Note: the PDK is modified. The flow below ran on ASAP7 with modified .lib files, in which the cells' delays, pin capacitances and power were randomly rescaled. The results are therefore not those of the original ASAP7. The other PDK files (.lef, .gds, wire RC) are unchanged.

<file path="src/rtl/control_mascara_pkg.sv">
// Shared definitions for the mask-coefficient loader: sequencer state encoding
// and the decoded register-bank addresses (only bits [1:0] of the bus select).
// No ports; imported by the loader top.
package control_mascara_pkg;

  typedef enum logic [1:0] {
    REPOSO = 2'd0,
    LEER   = 2'd1,
    DRENAR = 2'd2,
    FIN    = 2'd3
  } estado_t;

  localparam logic [1:0] DIR_TAMANO  = 2'd0;
  localparam logic [1:0] DIR_BASE    = 2'd1;
  localparam logic [1:0] DIR_CONTROL = 2'd2;
  localparam logic [1:0] DIR_ERROR   = 2'd3;

endpackage

</file>
<file path="src/rtl/FlipFlopD_Habilitado.sv">
// Purpose: BITS-wide D register with load enable and synchronous active-high clear.
// Latency: 1 cycle from d_i/habilitacion_i to q_o. Backpressure: none.
// Ports: clk_i, reset_i, habilitacion_i (load enable), d_i (data in), q_o (stored value).
module FlipFlopD_Habilitado #(
  parameter int BITS = 8
) (
  input  logic            clk_i,
  input  logic            reset_i,
  input  logic            habilitacion_i,
  input  logic [BITS-1:0] d_i,
  output logic [BITS-1:0] q_o
);

  always_ff @(posedge clk_i) begin
    if (reset_i) begin
      q_o <= '0;
    end else if (habilitacion_i) begin
      q_o <= d_i;
    end
  end

endmodule

</file>
<file path="src/rtl/control_mascara_carga.sv">
// Purpose: register bank + sequencer that streams t*t mask coefficients from memory.
// Latency: load starts 2 cycles after the triggering write; coefficient 1 cycle after its read.
// Backpressure: none; bank writes to 0..2 while busy are dropped and flag error_escritura.
// Ports: direccion/datos/habilitacion_registros = register write bus; mem_* = coefficient
//   memory (1-cycle read latency); coef_* = coefficient stream; tamano_mascara,
//   direccion_mem_inicio_mascara = register contents; ocupado, mascara_lista, error_escritura = status.
module control_mascara_carga
  import control_mascara_pkg::*;
#(
  parameter int BITS_BUS_DATOS     = 21,
  parameter int BITS_BUS_DIRECCION = 11,
  parameter int BITS_DIRECCION_MEM = 10,
  parameter int BITS_MASCARA       = 3,
  parameter int BITS_COEFICIENTE   = 8
) (
  input  logic                          clk,
  input  logic                          reset,
  input  logic [BITS_BUS_DIRECCION-1:0] direccion_registros,
  input  logic [BITS_BUS_DATOS-1:0]     datos_registros,
  input  logic                          habilitacion_registros,
  output logic [BITS_DIRECCION_MEM-1:0] mem_direccion,
  output logic                          mem_lectura,
  input  logic [BITS_COEFICIENTE-1:0]   mem_datos,
  output logic [BITS_COEFICIENTE-1:0]   coef_datos,
  output logic [2*BITS_MASCARA-1:0]     coef_indice,
  output logic                          coef_valido,
  output logic [BITS_MASCARA-1:0]       tamano_mascara,
  output logic [BITS_DIRECCION_MEM-1:0] direccion_mem_inicio_mascara,
  output logic                          ocupado,
  output logic                          mascara_lista,
  output logic                          error_escritura
);

  localparam int BI = 2 * BITS_MASCARA;

  estado_t                         estado_q, estado_d;
  logic [BI-1:0]                   contador_q, contador_d;
  logic [BI-1:0]                   total, ultimo;
  logic [BITS_MASCARA-1:0]         tamano_q;
  logic [BITS_DIRECCION_MEM-1:0]   base_q, base_prev_q;
  logic                            recarga_q, error_q, error_d, valido_q;
  logic [BI-1:0]                   indice_q;
  logic [BITS_COEFICIENTE-1:0]     datos_q;
  logic [1:0]                      sel;
  logic                            acepta, hab_tamano, hab_base, pide_recarga, inicio;
  logic                            unused_bits;

  assign unused_bits = ^{direccion_registros[BITS_BUS_DIRECCION-1:2],
                         datos_registros[BITS_BUS_DATOS-1:BITS_DIRECCION_MEM]};

  // ---------------- register bank ----------------
  assign sel          = direccion_registros[1:0];
  assign acepta       = habilitacion_registros && !ocupado;
  assign hab_tamano   = acepta && (sel == DIR_TAMANO);
  assign hab_base     = acepta && (sel == DIR_BASE);
  assign pide_recarga = acepta && (sel == DIR_CONTROL) && datos_registros[0];

  FlipFlopD_Habilitado #(.BITS(BITS_MASCARA)) u_tamano (
    .clk_i(clk), .reset_i(reset), .habilitacion_i(hab_tamano),
    .d_i(datos_registros[BITS_MASCARA-1:0]), .q_o(tamano_q)
  );

  FlipFlopD_Habilitado #(.BITS(BITS_DIRECCION_MEM)) u_base (
    .clk_i(clk), .reset_i(reset), .habilitacion_i(hab_base),
    .d_i(datos_registros[BITS_DIRECCION_MEM-1:0]), .q_o(base_q)
  );

  // Delayed copy of the base: a real change of value shows up as a one-cycle
  // mismatch, while rewriting the same value never does.
  FlipFlopD_Habilitado #(.BITS(BITS_DIRECCION_MEM)) u_base_prev (
    .clk_i(clk), .reset_i(reset), .habilitacion_i(1'b1),
    .d_i(base_q), .q_o(base_prev_q)
  );

  // Address 3 always clears, even while busy; dropped writes set the flag.
  always_comb begin
    error_d = error_q;
    if (habilitacion_registros) begin
      if (sel == DIR_ERROR)  error_d = 1'b0;
      else if (ocupado)      error_d = 1'b1;
    end
  end

  // ---------------- sequencer ----------------
  assign total  = BI'(tamano_q) * BI'(tamano_q);
  assign ultimo = total - BI'(1);
  assign inicio = (base_q != base_prev_q) || recarga_q;

  always_ff @(posedge clk) begin
    if (reset) begin
      estado_q   <= REPOSO;
      contador_q <= '0;
    end else begin
      estado_q   <= estado_d;
      contador_q <= contador_d;
    end
  end

  always_comb begin
    estado_d   = estado_q;
    contador_d = contador_q;
    case (estado_q)
      REPOSO: begin
        if (inicio) begin
          contador_d = '0;
          estado_d   = (tamano_q == '0) ? FIN : LEER;
        end
      end
      LEER: begin
        contador_d = contador_q + BI'(1);
        if (contador_q == ultimo) estado_d = DRENAR;
      end
      DRENAR:  estado_d = FIN;
      FIN:     estado_d = REPOSO;
      default: estado_d = REPOSO;
    endcase
  end

  always_comb begin
    mem_lectura   = (estado_q == LEER);
    ocupado       = (estado_q != REPOSO);
    mascara_lista = (estado_q == FIN);
    mem_direccion = '0;
    // Narrowing the sum to the memory width gives the modulo wrap for free.
    if (estado_q == LEER) mem_direccion = base_q + BITS_DIRECCION_MEM'(contador_q);
  end

  // Read data comes back one cycle after the read; the index is held alongside.
  always_ff @(posedge clk) begin
    if (reset) begin
      recarga_q <= 1'b0;
      error_q   <= 1'b0;
      valido_q  <= 1'b0;
      indice_q  <= '0;
      datos_q   <= '0;
    end else begin
      recarga_q <= pide_recarga;
      error_q   <= error_d;
      valido_q  <= mem_lectura;
      if (mem_lectura) indice_q <= contador_q;
      if (valido_q)    datos_q  <= mem_datos;
    end
  end

  assign coef_valido                  = valido_q;
  assign coef_datos                   = valido_q ? mem_datos : datos_q;
  assign coef_indice                  = indice_q;
  assign tamano_mascara               = tamano_q;
  assign direccion_mem_inicio_mascara = base_q;
  assign error_escritura              = error_q;

endmodule

</file>
<file path="config.mk">
export PLATFORM = asap7
export DESIGN_NAME = control_mascara_carga
export DESIGN_NICKNAME = d
export VERILOG_FILES = /design/src/rtl/control_mascara_pkg.sv /design/src/rtl/FlipFlopD_Habilitado.sv /design/src/rtl/control_mascara_carga.sv
export SDC_FILE = /design/constraint.sdc
export NUM_CORES = 1
export LEC_CHECK = 0
export BUFFER_PORTS_ARGS = -buffer_cell BUFx2_ASAP7_75t_R
export CAP_MARGIN = 40
export CORE_UTILIZATION = 40
export CORNER = TC
export DETAILED_ROUTE_END_ITERATION = 8
export GPL_ROUTABILITY_DRIVEN = 0
export GPL_TIMING_DRIVEN = 0
export PLACE_DENSITY = 0.66
export SYNTH_ARGS = -nofsm -noshare
export SYNTH_HDL_FRONTEND = slang
export SYNTH_HIERARCHICAL = 1
export SYNTH_MINIMUM_KEEP_SIZE = 0
export SYNTH_SLANG_ARGS = --single-unit
export TC_NLDM_LIB_FILES = /design/modified/asap7sc7p5t_AO_RVT_TT_nldm_211120.lib /design/modified/asap7sc7p5t_INVBUF_RVT_TT_nldm_220122.lib /design/modified/asap7sc7p5t_OA_RVT_TT_nldm_211120.lib /design/modified/asap7sc7p5t_SIMPLE_RVT_TT_nldm_211120.lib /design/modified/asap7sc7p5t_SEQ_RVT_TT_nldm_220123.lib
</file>
<file path="constraint.sdc">
# times in ps, capacitances in fF
create_clock -name clk -period 460 [get_ports clk]
set_clock_uncertainty 15 [all_clocks]
set_input_delay 23 -clock clk [delete_from_list [all_inputs] [get_ports clk]]
set_output_delay 23 -clock clk [all_outputs]
set_load 5 [all_outputs]
</file>
<file path="asap7_excerpts/config.mk">
# Excerpt of asap7/config.mk
# The design's config.mk overrides what is set with ?=.
export DONT_USE_CELLS          = *x1p*_ASAP7* *xp*_ASAP7*
export DONT_USE_CELLS          += SDF* ICG*
export IO_PLACER_H             ?= M4
export IO_PLACER_V             ?= M5
export PLACE_DENSITY ?= 0.60
export MIN_ROUTING_LAYER       ?= M2
export MIN_CLK_ROUTING_LAYER   ?= M4
export MAX_ROUTING_LAYER       ?= M7
</file>
<file path="asap7_excerpts/tech.lef">
# Excerpt of asap7/lef/asap7_tech_1x_201209.lef
LAYER M1
  TYPE ROUTING ;
  DIRECTION VERTICAL ;
  PITCH 0.036 ;
  WIDTH 0.018 ;
END M1
LAYER M2
  TYPE ROUTING ;
  DIRECTION HORIZONTAL ;
  WIDTH 0.018 ;
  PITCH 0.045 0.036 ;
END M2
LAYER M3
  TYPE ROUTING ;
  DIRECTION VERTICAL ;
  PITCH 0.036 ;
  WIDTH 0.018 ;
END M3
LAYER M4
  TYPE ROUTING ;
  DIRECTION HORIZONTAL ;
  PITCH 0.048 ;
  WIDTH 0.024 ;
END M4
LAYER M5
  TYPE ROUTING ;
  DIRECTION VERTICAL ;
  PITCH 0.048 ;
  WIDTH 0.024 ;
END M5
LAYER M6
  TYPE ROUTING ;
  DIRECTION HORIZONTAL ;
  PITCH 0.064 ;
  WIDTH 0.032 ;
END M6
LAYER M7
  TYPE ROUTING ;
  DIRECTION VERTICAL ;
  PITCH 0.064 ;
  WIDTH 0.032 ;
  TYPE ROUTING ;
  DIRECTION VERTICAL ;
END M7
# Excerpt of asap7/lef/asap7sc7p5t_28_R_1x_220121a.lef
SITE asap7sc7p5t
  CLASS CORE ;
  SIZE 0.054 BY 0.270 ;
END asap7sc7p5t
</file>
<file path="asap7_excerpts/setRC.tcl">
# Excerpt of asap7/setRC.tcl
# kohm/um and fF/um, for estimates until the routed wires are extracted.
set_layer_rc -layer M2 -resistance 4.62311E-02 -capacitance 1.84542E-01
set_layer_rc -layer M3 -resistance 3.63251E-02 -capacitance 1.53955E-01
set_layer_rc -layer M4 -resistance 2.03083E-02 -capacitance 1.89434E-01
set_layer_rc -layer M5 -resistance 1.93005E-02 -capacitance 1.71593E-01
set_layer_rc -layer M6 -resistance 1.18619E-02 -capacitance 1.76146E-01
set_layer_rc -layer M7 -resistance 1.25311E-02 -capacitance 1.47030E-01
set_wire_rc -signal -resistance 3.23151E-02 -capacitance 1.73323E-01
set_wire_rc -clock -resistance 5.13971E-02 -capacitance 1.44549E-01
</file>
<file path="asap7_excerpts/modified/cells.lib">
/* Modified .lib (not the original ASAP7 values) */
/* Excerpt of the modified library that the flow read. It holds, for a selection of cell families,
   the type with the most instances after synthesis (run 1). Some cells of the worst setup path
   after layout (run 1) are included. Some of that path's arcs have their delay table, with only the
   index points near the path's slews and loads. Of an arc's conditions, only those that set its
   delay on the path are kept. Further tables are examples, with their first few index points only.
   Units and nominal conditions, the same in each file, are given once. Other cells, attributes and
   tables are omitted. */
/* /design/modified/asap7sc7p5t_AO_RVT_TT_nldm_211120.lib (modified) */
library (asap7sc7p5t_AO_RVT_TT_nldm_211120) {
  delay_model : table_lookup;
  capacitive_load_unit (1,ff);
  leakage_power_unit : "1pW";
  time_unit : "1ps";
  voltage_unit : "1V";
  nom_voltage : 0.7;
  lu_table_template (delay_template_7x7_x1) {
    variable_1 : input_net_transition;
    variable_2 : total_output_net_capacitance;
  }
  power_lut_template (power_template_7x7_x1) {
    variable_1 : input_transition_time;
    variable_2 : total_output_net_capacitance;
  }
  cell (AO221x1_ASAP7_75t_R) {
    area : 0.1458;
    pin (Y) {
      direction : output;
      function : "(A1 * A2) + (B1 * B2) + (C)";
      max_capacitance : 46.08;
      timing () {
        related_pin : "C";
        timing_sense : positive_unate;
        timing_type : combinational;
        when : "(A1 * !A2 * B1 * !B2)";
        cell_fall (delay_template_7x7_x1) {
          index_1 ("10, 20, 40");
          index_2 ("1.44, 2.88");
          values ( \
            "38.274, 44.9426", \
            "41.0445, 47.7027", \
            "46.3484, 53.0329" \
          );
        }
      }
    }
    pin (A1) {
      direction : input;
      capacitance : 0.481348;
    }
    pin (A2) {
      direction : input;
      capacitance : 0.446358;
    }
    pin (B1) {
      direction : input;
      capacitance : 0.528193;
    }
    pin (B2) {
      direction : input;
      capacitance : 0.494653;
    }
    pin (C) {
      direction : input;
      capacitance : 0.491291;
    }
  }
  cell (AOI21x1_ASAP7_75t_R) {
    area : 0.11664;
    leakage_power () {
      value : 212.022;
    }
    pin (Y) {
      direction : output;
      function : "(!A1 * !B) + (!A2 * !B)";
      max_capacitance : 23.04;
      internal_power () {
        related_pin : "B";
        when : "(!A1 * !A2)";
        rise_power (power_template_7x7_x1) {
          index_1 ("5, 10");
          index_2 ("0.36, 0.72, 1.44");
          values ( \
            "0.218145, 0.221539, 0.225681", \
            "0.213204, 0.217426, 0.221245" \
          );
        }
      }
    }
    pin (A1) {
      direction : input;
      capacitance : 1.13477;
    }
    pin (A2) {
      direction : input;
      capacitance : 0.982555;
    }
    pin (B) {
      direction : input;
      capacitance : 1.15706;
    }
  }
}
/* /design/modified/asap7sc7p5t_INVBUF_RVT_TT_nldm_220122.lib (modified) */
library (asap7sc7p5t_INVBUF_RVT_TT_nldm_211120) {
  lu_table_template (delay_template_7x7_x1) {
    variable_1 : input_net_transition;
    variable_2 : total_output_net_capacitance;
  }
  cell (BUFx2_ASAP7_75t_R) {
    area : 0.0729;
    leakage_power () {
      value : 256.481;
    }
    pin (Y) {
      direction : output;
      function : "A";
      max_capacitance : 92.16;
    }
    pin (A) {
      direction : input;
      capacitance : 0.464823;
    }
  }
  cell (BUFx6f_ASAP7_75t_R) {
    area : 0.1458;
    pin (Y) {
      direction : output;
      function : "A";
      max_capacitance : 184.32;
      timing () {
        related_pin : "A";
        timing_sense : positive_unate;
        timing_type : combinational;
        cell_rise (delay_template_7x7_x1) {
          index_1 ("10, 20, 40");
          index_2 ("2.88, 5.76");
          values ( \
            "26.2718, 30.1382", \
            "31.5608, 35.4115", \
            "39.5365, 43.5051" \
          );
        }
      }
    }
    pin (A) {
      direction : input;
      capacitance : 1.0465;
    }
  }
  cell (INVx1_ASAP7_75t_R) {
    area : 0.04374;
    leakage_power () {
      value : 87.4815;
    }
    pin (Y) {
      direction : output;
      function : "!A";
      max_capacitance : 46.08;
    }
    pin (A) {
      direction : input;
      capacitance : 0.706718;
    }
  }
  cell (INVx2_ASAP7_75t_R) {
    area : 0.05832;
    pin (Y) {
      direction : output;
      function : "!A";
      max_capacitance : 92.16;
      timing () {
        related_pin : "A";
        timing_sense : negative_unate;
        timing_type : combinational;
        cell_fall (delay_template_7x7_x1) {
          index_1 ("20, 40, 80, 160");
          index_2 ("1.44, 2.88");
          values ( \
            "12.4736, 16.8706", \
            "16.3797, 22.4571", \
            "21.3712, 29.7779", \
            "27.5508, 39.1785" \
          );
        }
      }
    }
    pin (A) {
      direction : input;
      capacitance : 1.3598;
    }
  }
}
/* /design/modified/asap7sc7p5t_OA_RVT_TT_nldm_211120.lib (modified) */
library (asap7sc7p5t_OA_RVT_TT_nldm_211120) {
  lu_table_template (delay_template_7x7_x1) {
    variable_1 : input_net_transition;
    variable_2 : total_output_net_capacitance;
  }
  cell (OA211x2_ASAP7_75t_R) {
    area : 0.11664;
    leakage_power () {
      value : 226.578;
    }
    pin (Y) {
      direction : output;
      function : "(A1 * B * C) + (A2 * B * C)";
      max_capacitance : 92.16;
      timing () {
        related_pin : "A1";
        timing_sense : positive_unate;
        timing_type : combinational;
        cell_rise (delay_template_7x7_x1) {
          index_1 ("5, 10");
          index_2 ("1.44, 2.88, 5.76");
          values ( \
            "43.5022, 50.4253, 61.9842", \
            "45.8321, 52.764, 64.3092" \
          );
        }
      }
    }
    pin (A1) {
      direction : input;
      capacitance : 0.488092;
    }
    pin (A2) {
      direction : input;
      capacitance : 0.516908;
    }
    pin (B) {
      direction : input;
      capacitance : 0.393812;
    }
    pin (C) {
      direction : input;
      capacitance : 0.404454;
    }
  }
}
/* /design/modified/asap7sc7p5t_SIMPLE_RVT_TT_nldm_211120.lib (modified) */
library (asap7sc7p5t_SIMPLE_RVT_TT_nldm_211120) {
  lu_table_template (delay_template_7x7_x1) {
    variable_1 : input_net_transition;
    variable_2 : total_output_net_capacitance;
  }
  power_lut_template (power_template_7x7_x1) {
    variable_1 : input_transition_time;
    variable_2 : total_output_net_capacitance;
  }
  cell (AND2x2_ASAP7_75t_R) {
    area : 0.08748;
    leakage_power () {
      value : 322.04;
    }
    pin (Y) {
      direction : output;
      function : "(A * B)";
      max_capacitance : 92.16;
    }
    pin (A) {
      direction : input;
      capacitance : 0.473659;
    }
    pin (B) {
      direction : input;
      capacitance : 0.515796;
    }
  }
  cell (AND2x4_ASAP7_75t_R) {
    area : 0.1458;
    pin (Y) {
      direction : output;
      function : "(A * B)";
      max_capacitance : 184.32;
      timing () {
        related_pin : "A";
        timing_sense : positive_unate;
        timing_type : combinational;
        cell_fall (delay_template_7x7_x1) {
          index_1 ("10, 20, 40");
          index_2 ("2.88, 5.76");
          values ( \
            "19.9866, 22.9203", \
            "23.5119, 26.4622", \
            "29.8733, 32.8214" \
          );
        }
      }
    }
    pin (A) {
      direction : input;
      capacitance : 1.00236;
    }
    pin (B) {
      direction : input;
      capacitance : 0.966689;
    }
  }
  cell (FAx1_ASAP7_75t_R) {
    area : 0.20412;
    pin (CON) {
      direction : output;
      function : "(!A * !B) + (!A * !CI) + (!B * !CI)";
      max_capacitance : 46.08;
      timing () {
        related_pin : "A";
        timing_sense : negative_unate;
        timing_type : combinational;
        when : "(B * !CI)";
        cell_rise (delay_template_7x7_x1) {
          index_1 ("5, 10");
          index_2 ("0.72, 1.44, 2.88");
          values ( \
            "24.2866, 31.411, 45.5819", \
            "26.3096, 33.502, 47.6555" \
          );
        }
      }
    }
    pin (SN) {
      direction : output;
      function : "(A * B * !CI) + (A * !B * CI) + (!A * B * CI) + (!A * !B * !CI)";
      max_capacitance : 46.08;
    }
    pin (A) {
      direction : input;
      capacitance : 1.58946;
    }
    pin (B) {
      direction : input;
      capacitance : 1.73714;
    }
    pin (CI) {
      direction : input;
      capacitance : 1.30018;
    }
  }
  cell (MAJx2_ASAP7_75t_R) {
    area : 0.13122;
    leakage_power () {
      value : 265.465;
    }
    pin (Y) {
      direction : output;
      function : "(A * B) + (A * C) + (B * C)";
      max_capacitance : 92.16;
    }
    pin (A) {
      direction : input;
      capacitance : 0.519928;
    }
    pin (B) {
      direction : input;
      capacitance : 0.981108;
    }
    pin (C) {
      direction : input;
      capacitance : 0.834339;
    }
  }
  cell (NAND2x1_ASAP7_75t_R) {
    area : 0.08748;
    leakage_power () {
      value : 181.559;
    }
    pin (Y) {
      direction : output;
      function : "(!A) + (!B)";
      max_capacitance : 46.08;
      internal_power () {
        related_pin : "B";
        rise_power (power_template_7x7_x1) {
          index_1 ("5, 10, 20");
          index_2 ("0.72, 1.44");
          values ( \
            "0.232674, 0.24193", \
            "0.22352, 0.230772", \
            "0.214465, 0.219983" \
          );
        }
      }
    }
    pin (A) {
      direction : input;
      capacitance : 1.00999;
    }
    pin (B) {
      direction : input;
      capacitance : 1.01014;
    }
  }
  cell (NAND3x1_ASAP7_75t_R) {
    area : 0.16038;
    pin (Y) {
      direction : output;
      function : "(!A) + (!B) + (!C)";
      max_capacitance : 46.08;
      timing () {
        related_pin : "A";
        timing_sense : negative_unate;
        timing_type : combinational;
        cell_rise (delay_template_7x7_x1) {
          index_1 ("10, 20, 40");
          index_2 ("0.72, 1.44, 2.88");
          values ( \
            "12.3805, 15.8801, 22.3867", \
            "16.0375, 19.6655, 26.0768", \
            "21.3256, 26.2371, 34.09" \
          );
        }
      }
    }
    pin (A) {
      direction : input;
      capacitance : 1.31945;
    }
    pin (B) {
      direction : input;
      capacitance : 1.28554;
    }
    pin (C) {
      direction : input;
      capacitance : 1.23216;
    }
  }
  cell (NOR2x1_ASAP7_75t_R) {
    area : 0.08748;
    leakage_power () {
      value : 172.332;
    }
    pin (Y) {
      direction : output;
      function : "(!A * !B)";
      max_capacitance : 46.08;
      timing () {
        related_pin : "A";
        timing_sense : negative_unate;
        timing_type : combinational;
        cell_rise (delay_template_7x7_x1) {
          index_1 ("5, 10, 20");
          index_2 ("0.72, 1.44, 2.88");
          values ( \
            "16.1433, 21.0234, 30.6372", \
            "18.7586, 23.6773, 33.3411", \
            "22.9111, 28.3842, 38.0999" \
          );
        }
      }
    }
    pin (A) {
      direction : input;
      capacitance : 0.931265;
    }
    pin (B) {
      direction : input;
      capacitance : 0.945977;
    }
  }
  cell (OR2x2_ASAP7_75t_R) {
    area : 0.08748;
    leakage_power () {
      value : 273.339;
    }
    pin (Y) {
      direction : output;
      function : "(A) + (B)";
      max_capacitance : 92.16;
      timing () {
        related_pin : "A";
        timing_sense : positive_unate;
        timing_type : combinational;
        cell_rise (delay_template_7x7_x1) {
          index_1 ("5, 10");
          index_2 ("1.44, 2.88");
          values ( \
            "25.0447, 29.6115", \
            "27.4327, 32.021" \
          );
        }
      }
    }
    pin (A) {
      direction : input;
      capacitance : 0.633396;
    }
    pin (B) {
      direction : input;
      capacitance : 0.650955;
    }
  }
  cell (TIEHIx1_ASAP7_75t_R) {
    area : 0.04374;
    leakage_power () {
      value : 1.7712;
    }
    pin (H) {
      direction : output;
      function : "1";
    }
  }
  cell (XOR2x2_ASAP7_75t_R) {
    area : 0.16038;
    leakage_power () {
      value : 636.525;
    }
    pin (Y) {
      direction : output;
      function : "(A * !B) + (!A * B)";
      max_capacitance : 92.16;
      timing () {
        related_pin : "A";
        timing_sense : positive_unate;
        timing_type : combinational;
        when : "!B";
        cell_rise (delay_template_7x7_x1) {
          index_1 ("5, 10, 20");
          index_2 ("1.44, 2.88");
          values ( \
            "23.2933, 27.2437", \
            "24.5131, 28.4608", \
            "26.7749, 30.7042" \
          );
        }
      }
    }
    pin (A) {
      direction : input;
      capacitance : 0.810337;
    }
    pin (B) {
      direction : input;
      capacitance : 0.855387;
    }
  }
}
/* /design/modified/asap7sc7p5t_SEQ_RVT_TT_nldm_220123.lib (modified) */
library (asap7sc7p5t_SEQ_RVT_TT_nldm_220123) {
  lu_table_template (delay_template_7x7) {
    variable_1 : input_net_transition;
    variable_2 : total_output_net_capacitance;
  }
  power_lut_template (passive_power_template_7x1) {
    variable_1 : input_transition_time;
  }
  cell (DFFHQNx1_ASAP7_75t_R) {
    area : 0.2916;
    leakage_power () {
      value : 420.419;
    }
    pin (QN) {
      direction : output;
      function : "IQN";
      max_capacitance : 46.08;
      timing () {
        related_pin : "CLK";
        timing_sense : non_unate;
        timing_type : rising_edge;
        cell_rise (delay_template_7x7) {
          index_1 ("20, 40, 80");
          index_2 ("1.44, 2.88, 5.76");
          values ( \
            "76.0442, 86.68, 104.511", \
            "83.2842, 93.9277, 111.753", \
            "93.2377, 103.888, 121.719" \
          );
        }
      }
    }
    pin (CLK) {
      direction : input;
      capacitance : 0.484231;
      internal_power () {
        when : "(!D * !QN)";
        fall_power (passive_power_template_7x1) {
          index_1 ("5, 10, 20");
          values ( \
            "0.74025, 0.735822, 0.728213" \
          );
        }
      }
    }
    pin (D) {
      direction : input;
      capacitance : 0.569998;
    }
    ff (IQN,IQNN) {
      clocked_on : "CLK";
      next_state : "!D";
    }
  }
}
</file>
# results with the modified .lib
* Cells and area after synthesis (run 1), for the excerpt's cell types
** Instances and area
- INVx1 :: number 53, area 2.318 um^2
- DFFHQNx1 :: number 48, area 13.997 um^2
- NAND2x1 :: number 34, area 2.974 um^2
- AOI21x1 :: number 25, area 2.916 um^2
- OR2x2 :: number 25, area 2.187 um^2
- AND2x2 :: number 17, area 1.487 um^2
- XOR2x2 :: number 14, area 2.245 um^2
- OA211x2 :: number 11, area 1.283 um^2
- BUFx2 :: number 9, area 0.656 um^2
- NOR2x1 :: number 7, area 0.612 um^2
- BUFx6f :: number 4, area 0.583 um^2
- MAJx2 :: number 3, area 0.394 um^2
- NAND3x1 :: number 2, area 0.321 um^2
- AND2x4 :: number 2, area 0.292 um^2
- FAx1 :: number 1, area 0.204 um^2
- AO221x1 :: number 1, area 0.146 um^2
- TIEHIx1 :: number 1, area 0.044 um^2
- other types (15) :: number 88, area 9.404 um^2
- all cells :: number 345, area 42.063 um^2

* Cell delays on the worst setup path of the routed design (run 1)
Extracted parasitics: loads include the wires, and delays are computed at the effective capacitance, not at the whole load.
** Start of the path
- Path kind :: reg2out
- Clock arrival at the launching flip-flop :: 97.4 ps
** Arcs
- DFFHQNx1 :: pins CLK -> QN, edges rise -> rise, wire delay to the input 0.0 ps, input transition 79.6 ps, fanout 2, output load 2.15 fF, arc delay 98.3 ps
- INVx2 :: pins A -> Y, edges rise -> fall, wire delay to the input 0.2 ps, input transition 41.9 ps, fanout 2, output load 2.28 fF, arc delay 20.1 ps
- AND2x4 :: pins A -> Y, edges fall -> fall, wire delay to the input 0.2 ps, input transition 22.9 ps, fanout 2, output load 2.25 fF, arc delay 23.8 ps
- FAx1 :: pins A -> CON, edges fall -> rise, wire delay to the input 0.1 ps, input transition 8.4 ps, fanout 2, output load 1.59 fF, arc delay 34.3 ps
- INVx1 :: pins A -> Y, edges rise -> fall, wire delay to the input 0.2 ps, input transition 61.4 ps, fanout 1, output load 1.01 fF, arc delay 23.0 ps
- MAJx2 :: pins C -> Y, edges fall -> fall, wire delay to the input 0.1 ps, input transition 25.9 ps, fanout 1, output load 0.97 fF, arc delay 40.0 ps
- MAJx2 :: pins C -> Y, edges fall -> fall, wire delay to the input 0.1 ps, input transition 14.9 ps, fanout 2, output load 1.51 fF, arc delay 37.8 ps
- AO221x1 :: pins C -> Y, edges fall -> fall, wire delay to the input 0.2 ps, input transition 16.0 ps, fanout 2, output load 2.08 fF, arc delay 42.8 ps
- NAND3x1 :: pins A -> Y, edges fall -> rise, wire delay to the input 0.2 ps, input transition 24.8 ps, fanout 1, output load 0.59 fF, arc delay 16.6 ps
- AND3x1 :: pins C -> Y, edges rise -> rise, wire delay to the input 0.0 ps, input transition 23.9 ps, fanout 1, output load 1.17 fF, arc delay 27.4 ps
- BUFx6f :: pins A -> Y, edges rise -> rise, wire delay to the input 0.1 ps, input transition 16.8 ps, fanout 1, output load 5.17 fF, arc delay 32.7 ps
** At the end point
- Data arrival time :: 496.0 ps
- Data required time :: 422.0 ps
- Setup slack :: -74.0 ps

# results with the modified .lib
==> flow_metrics.py, run 1 <==
metrics = {
    "outcome": {
        "status": "complete, but fails checks",
        "failed_checks": "negative setup slack",
    },
    "placement": {
        "io_buffer_count": 64,
        "pre_cts_slack_ps": -19.9,
        "hpwl_um": 657,
        "place_inst": 484,
        "place_area_um2": 49.0,
    },
    "yosys": {
        "synth.distinct_cells": 32,
        "syn_area_per_cell_um2": 0.122,
        "ys_seq_area_share_pct": 33.3,
        "yosysWarningCount": 35,
        "synth.cell_area_um2": 42.1,
        "yosys_register_bits": 48,
        "syn_inst": 345,
    },
    "finish": {
        "fillers": 559,
        "nets": 568,
        "final_cell_area_um2": 59.2,
        "synthToLayoutAreaGrowth_pct": 40.8,
        "n_antenna_cell": 0,
        "drive_above_1_share_pct": 57.5,
        "instances_no_fill": 599,
    },
    "cts": {
        "cts_root_buf": "BUFx2",
        "clock_latency_ps": 98,
        "clk_path_buf_depth": 2,
        "cts_tree": "built",
        "numCtsBuffers": 5,
        "clkTransAtPathRegs_ps": 80,
        "cts_sinks": 48,
        "htree_num_levels": 2,
    },
    "die": {
        "core_area_um2": 102,
        "die_w_um": 12.3,
        "ioPinCount": 85,
        "start_util_pct": 41.3,
        "die_y_um": 12.3,
        "rows": 37,
        "dieArea_um2": 150,
    },
    "timing": {
        "worst_hold_slack_ps": 14.0,
        "period_minus_slack_ps": 534,
        "worstMarginPinSlew_ps": 92.7,
        "fmax_mhz": 1870,
        "slew_headroom_pct": 71.0,
        "fin_crit_sh_pct": 116,
        "rsz0062_at_grt": "yes",
        "setup_slack_ps": -74.0,
        "maxSlewViolCount": 0,
        "setup_viol": 16,
        "hold_viol": 0,
    },
    "power": {
        "p_int_mw": 0.313,
        "powerDensity_nw_per_um2": 8420,
        "seqPwrFrac_pct": 41.4,
        "clockPowerShare_pct": 11.8,
        "pwr-share-comb_pct": 46.9,
        "sw_frac_of_total_pct": 37.3,
        "p_sw_mw": 0.186,
        "ir_worst_vdd_v": 0.00367,
        "p_leak_nw": 125,
    },
    "routing": {
        "num_vias": 3468,
        "drt-initial-drc-count": 44,
        "ant_nets": 0,
        "viasPerCell": 5.79,
        "routed_wl_um": 907,
        "wl_per_cell_um": 1.51,
        "first_pass_iters": 4,
        "drc": 0,
    },
    "worst_setup_path": {
        "crit_required_ps": 422,
        "crit_type": "flop to output pin",
        "setup.worst_path.start_class": "flop",
        "path_cells": "INVx2 -> AND2x4 -> FAx1 -> INVx1 -> MAJx2 -> MAJx2 -> AO221x1 -> NAND3x1 -> AND3x1 -> BUFx6f",
        "cp-end-kind": "output pin",
        "cp_max_fo": 2,
        "slowest_delay_ps": 98,
        "crit_slowest_cell": "DFFHQNx1",
        "crit_top_cell": "MAJx2",
        "cp_data_arrival_time_ps": 496,
        "reg2reg_depth": 10,
    },
    "global_routing": {
        "grt_usage_pct": 7.56,
        "grt_pass1_vias": 3409,
        "grt_pass1_wl_um": 1480,
        "overflow": 0,
        "grt_max_degree": 17,
    },
    "min_path": {
        "hold_depth": 5,
        "hold_class": "primary input to flop",
    },
    "job": {
        "cap_violations": 0,
    },
}
==> cells by family (layout without fill, tap and decap cells) <==
group	count (synthesis)	after routing	share of synthesized area, %
AO/OA/AOI/OAI	78	78	21.1
buffers and inverters	72	251	9.84
AND/OR/NAND/NOR	121	121	26.2
flip-flops	48	48	33.3
XOR/XNOR	21	21	8.01
adder cells (fa/ha/maj)	4	4	1.42
other	1	2	0.104
==> stage by stage <==
step                      utilization [%]  setup TNS, ps  power (mW)
final                                58.1           -786       0.499
after global routing                 58.1          -1021       0.514
after CTS                            56.5           -396       0.491
after detailed placement             48.1          -23.9       0.408
after global placement               48.1          -22.1       0.406
after floorplan                         -          -5.67       0.369
==> worst paths after layout <==
kind                         startpoint                          to  slack (ps)
max          contador_q[0]$_SDFFE_PP0P_            mem_direccion[6]         -74
min              habilitacion_registros        recarga_q$_SDFF_PP0_          14
max reg2reg  u_base/q_o[0]$_SDFFE_PP0P_  contador_q[2]$_SDFFE_PP0P_         -74
min reg2reg       datos_q[0]$_SDFF_PP0_       datos_q[0]$_SDFF_PP0_          70
==> registers in the layout, indices dropped and copies added (netlist names), 2 cells and up <==
signal,cells
coef_indice,6
contador_q,6
datos_q,8
estado_q,2
u_base/q_o,10
u_base_prev/q_o,10
u_tamano/q_o,3
==> layout by cell type (no fill, tap or decap), types with 2 or more instances in the layout <==
cell type	synthesis	layout
DFFHQNx1	48	46
OAI21x1	11	11
NOR2x1	7	7
XOR2x2	14	14
OA21x2	6	6
AOI211x1	4	4
OR2x2	25	25
AOI21x1	25	25
AND2x2	17	15
INVx5	0	2
OA211x2	11	11
TIEHIx1	1	2
OR3x1	11	11
BUFx3	3	29
OR5x1	2	2
BUFx2	9	146
INVx2	0	13
OR4x1	4	4
MAJx2	3	3
AND2x4	2	4
BUFx4f	2	4
INVx1	53	39
XNOR2x2	7	7
AO22x1	3	2
AND3x1	12	11
AND4x1	5	5
DFFHQNx2	0	2
NAND2x1	34	33
NAND3x1	2	2
AO21x1	16	16
BUFx6f	4	14
INVx4	1	2
==> worst max-delay path, delay by kind of cell, from the launching register on <==
family                   cells  cell delay (ps)
buffers and inverters        3               76
AO/OA/AOI/OAI                1               43
adder cells (fa/ha/maj)      3              112
AND/OR/NAND/NOR              3               68
flip-flops                   1               98
==> layer usage <==
metal	wire [µm]	share of wire (%)	GRT usage (%)
M7	0	0	0
M3	455	50	16.1
M6	0	0	0
M5	34	3.7	2.32
M4	63	6.9	2.17
M2	353	39	16.0
==> cell usage after synthesis (all sizes together) <==
cell type	instances	area (µm²)
NAND2	34	2.97
AOI21	25	2.92
XNOR2	7	1.12
NOR2	7	0.612
AO221	1	0.146
OR4	4	0.408
INV	54	2.41
AOI211	4	0.700
NAND3	2	0.321
FA	1	0.204
OR5	2	0.233
OR2	25	2.19
DFFHQN	48	14.0
OA21	6	0.612
AOI22	1	0.146
OA211	11	1.28
AND3	12	1.05
AND2	19	1.78
TIEHI	1	0.0437
BUF	18	1.74
XOR2	14	2.25
MAJ	3	0.394
AO22	3	0.394
OAI21	11	1.28
OR3	11	0.962
AND4	5	0.510
AO21	16	1.40
==> cell type report <==
cell class                      instances  area [µm²]  area share [%]
Inverter                               54        2.65            4.48
Tap cell                               74        2.16            3.64
Multi-Input combinational cell        224        24.1            40.7
Sequential cell                        48        14.0            23.7
Clock inverter                          3       0.262           0.443
Clock buffer                            5       0.365           0.615
Tie cell                                2      0.0875           0.148
Timing Repair Buffer                  174        13.9            23.4
Buffer                                 15        1.72            2.90
==> power by group through the flow <==
stage | Clock, mW | Sequential (mW) | Combinational (mW)
finish | 0.0587 | 0.206 | 0.234
floorplan | 0 | 0.213 | 0.156
global placement | 0 | 0.214 | 0.192
CTS | 0.0606 | 0.206 | 0.225
global route | 0.0632 | 0.207 | 0.244
detailed placement | 0 | 0.214 | 0.194
==> timing repair <==
item / CTS / global route
pin swaps: 7 / 6
setup buffers: 15 / 13
endpoints found under the hold margin: 34 / 0
endpoints found under the setup margin: 22 / 15
gates cloned: 0 / 0
hold buffers: 82 / 0
gates resized for setup: 33 / 26
No activity file was read; power rests on OpenSTA's default activity.
==> inputs of run 2 (changes only) <==
--- a/config.mk
+++ b/config.mk
@@ -5,10 +5,11 @@
 export SDC_FILE = /design/constraint.sdc
 export NUM_CORES = 1
 export LEC_CHECK = 0
-export BUFFER_PORTS_ARGS = -buffer_cell BUFx2_ASAP7_75t_R
+export BUFFER_PORTS_ARGS = -buffer_cell BUFx4_ASAP7_75t_R
 export CAP_MARGIN = 40
 export CORE_UTILIZATION = 40
 export CORNER = TC
+export CTS_CLUSTER_DIAMETER = 8
 export DETAILED_ROUTE_END_ITERATION = 8
 export GPL_ROUTABILITY_DRIVEN = 0
 export GPL_TIMING_DRIVEN = 0
# results with the modified .lib
==> run 2 against run 1 <==
  * The run still ends with negative setup slack unresolved
  * Clock power up 4.6%
  * Non-clock buffer count fell by 30
  * Critical path depth stayed put
  * Global-route usage is 0.16 points lower
  * Count of clock-buffer cells in the layout up 2
  * Sequential share of layout area is 0.33 points higher
==> flow_metrics.py, run 2 (synthesis results as in run 1) <==
metrics = {
    "routing": {
        "viasPerCell": 5.80,
        "drc": 0,
        "drt-initial-drc-count": 72,
        "wl_m3_um": 412,
        "routed_wl_um": 863,
        "wl_per_cell_um": 1.52,
        "routed-wl-m4_um": 61,
        "ant_nets": 0,
        "first_pass_iters": 4,
        "num_vias": 3301,
        "wl_m2_um": 347,
        "top_layer": "M5",
    },
    "timing": {
        "fmax_mhz": 1880,
        "setup_slack_ps": -73.2,
        "maxSlewViolCount": 0,
        "rsz0062_at_grt": "yes",
        "hold_viol": 0,
        "fin_crit_sh_pct": 116,
        "worstMarginPinSlew_ps": 89.7,
        "setup_viol": 14,
        "slew_headroom_pct": 72.0,
        "period_minus_slack_ps": 533,
    },
    "power": {
        "powerDensity_nw_per_um2": 8650,
        "finalPower_mw": 0.505,
        "ir_worst_vdd_v": 0.00367,
        "p_leak_nw": 123,
    },
    "worst_setup_path": {
        "cp_max_fo": 2,
        "cp-end-kind": "output pin",
        "crit_required_ps": 422,
        "reg2reg_depth": 9,
        "cp_data_arrival_time_ps": 495,
        "setup.worst_path.start_class": "flop",
        "crit_type": "flop to output pin",
    },
    "min_path": {
        "hold_class": "primary input to flop",
        "hold_depth": 4,
    },
    "job": {
        "cap_violations": 0,
    },
    "finish": {
        "reg.largest.list": "u_base/q_o x10, u_base_prev/q_o x10, datos_q x8",
        "final_common_cell": "BUFx2",
        "n_antenna_cell": 0,
        "final_util_pct": 57.3,
        "nets": 538,
        "drive_above_1_share_pct": 54.7,
        "final_cell_mix": "BUFx2, BUFx4, DFFHQNx1, INVx1, NAND2x1",
        "synthToLayoutAreaGrowth_pct": 38.9,
    },
    "global_routing": {
        "grt_pass1_wl_um": 1460,
        "grt_usage_pct": 7.40,
        "grt_max_degree": 15,
        "overflow": 0,
        "grt_pass1_vias": 3313,
    },
    "placement": {
        "io_buffer_count": 64,
        "pre_cts_slack_ps": -22.7,
        "hpwl_um": 649,
    },
    "cts": {
        "numCtsBuffers": 5,
        "cts_tree": "built",
        "cts_sinks": 48,
        "clkTransAtPathRegs_ps": 76,
        "cts_root_buf": "BUFx2",
        "clk_path_buf_depth": 2,
        "htree_num_levels": 2,
        "clock_latency_ps": 96,
    },
    "die": {
        "ioPinCount": 85,
        "die_w_um": 12.3,
        "dieArea_um2": 150,
        "core_area_um2": 102,
        "start_util_pct": 41.3,
        "rows": 37,
        "die_y_um": 12.3,
    },
    "outcome": {
        "failed_checks": "negative setup slack",
        "status": "complete, but fails checks",
    },
}
## run 2: area by class of cell
| type | count | area [µm²] |
|---|---|---|
| clock buffer | 7 | 0.612 |
| clock inverter | 1 | 0.0875 |
| multi-input combinational | 224 | 24.0 |
| timing repair buffer | 143 | 12.9 |
| sequential | 48 | 14.0 |
| tie | 2 | 0.0875 |
| fill | 558 | 43.6 |
| inverter | 54 | 2.62 |
| buffer | 16 | 1.87 |
| tap | 74 | 2.16 |
## run 2: critical path: stages, from the launching register on
cell	delay, ps
DFFHQNx1	95
INVx2	23
AND2x4	24
FAx1	35
INVx1	22
MAJx2	40
MAJx2	38
AO221x1	43
NAND3x1	17
AND3x1	28
BUFx6f	33
## run 2: path summary, 6_finish.rpt
path,startpoint,endpoint,slack (ps)
max,u_base/q_o[0]$_SDFFE_PP0P_,mem_direccion[6],-73
min reg2reg,datos_q[3]$_SDFF_PP0_,datos_q[3]$_SDFF_PP0_,70
min,reset,u_base_prev/q_o[3]$_SDFFE_PP0P_,4
max reg2reg,u_base/q_o[0]$_SDFFE_PP0P_,contador_q[2]$_SDFFE_PP0P_,-43
## run 2: report_power, final
part           total, mW  switching (mW)  leakage [nW]  internal (mW)
registers          0.206         0.00782          19.6          0.198
logic              0.238           0.130           102          0.108
clock network     0.0614          0.0413          1.43         0.0201
total              0.505           0.179           123          0.326
## run 2: what timing repair did
item / CTS / global route
pin swaps: 6 / 10
setup endpoints to repair: 22 / 18
setup buffers: 14 / 6
resized for setup: 28 / 15
endpoints found under the hold margin: 33 / 4
hold buffers: 57 / 3
## run 2: routing by layer
layer	GRT usage [%]	vias to the layer above
M1	-	1406
M3	14.6	150
M2	16.6	1700
M7	0	-
M5	2.76	0
M4	2.11	45
M6	0	0
## run 2: stage by stage
stage | instances | hold WS [ps] | area [µm²] | TNS [ps]
global route | 569 | 0.593 | 58.4 | -637
finish | 569 | 3.63 | 58.4 | -427
detailed placement | 484 | 48.8 | 50.9 | -28.3
CTS | 561 | 0.813 | 57.4 | -390
global placement | 484 | 48.1 | 50.9 | -25.6
floorplan | 346 | 0.144 | 42.2 | -5.67
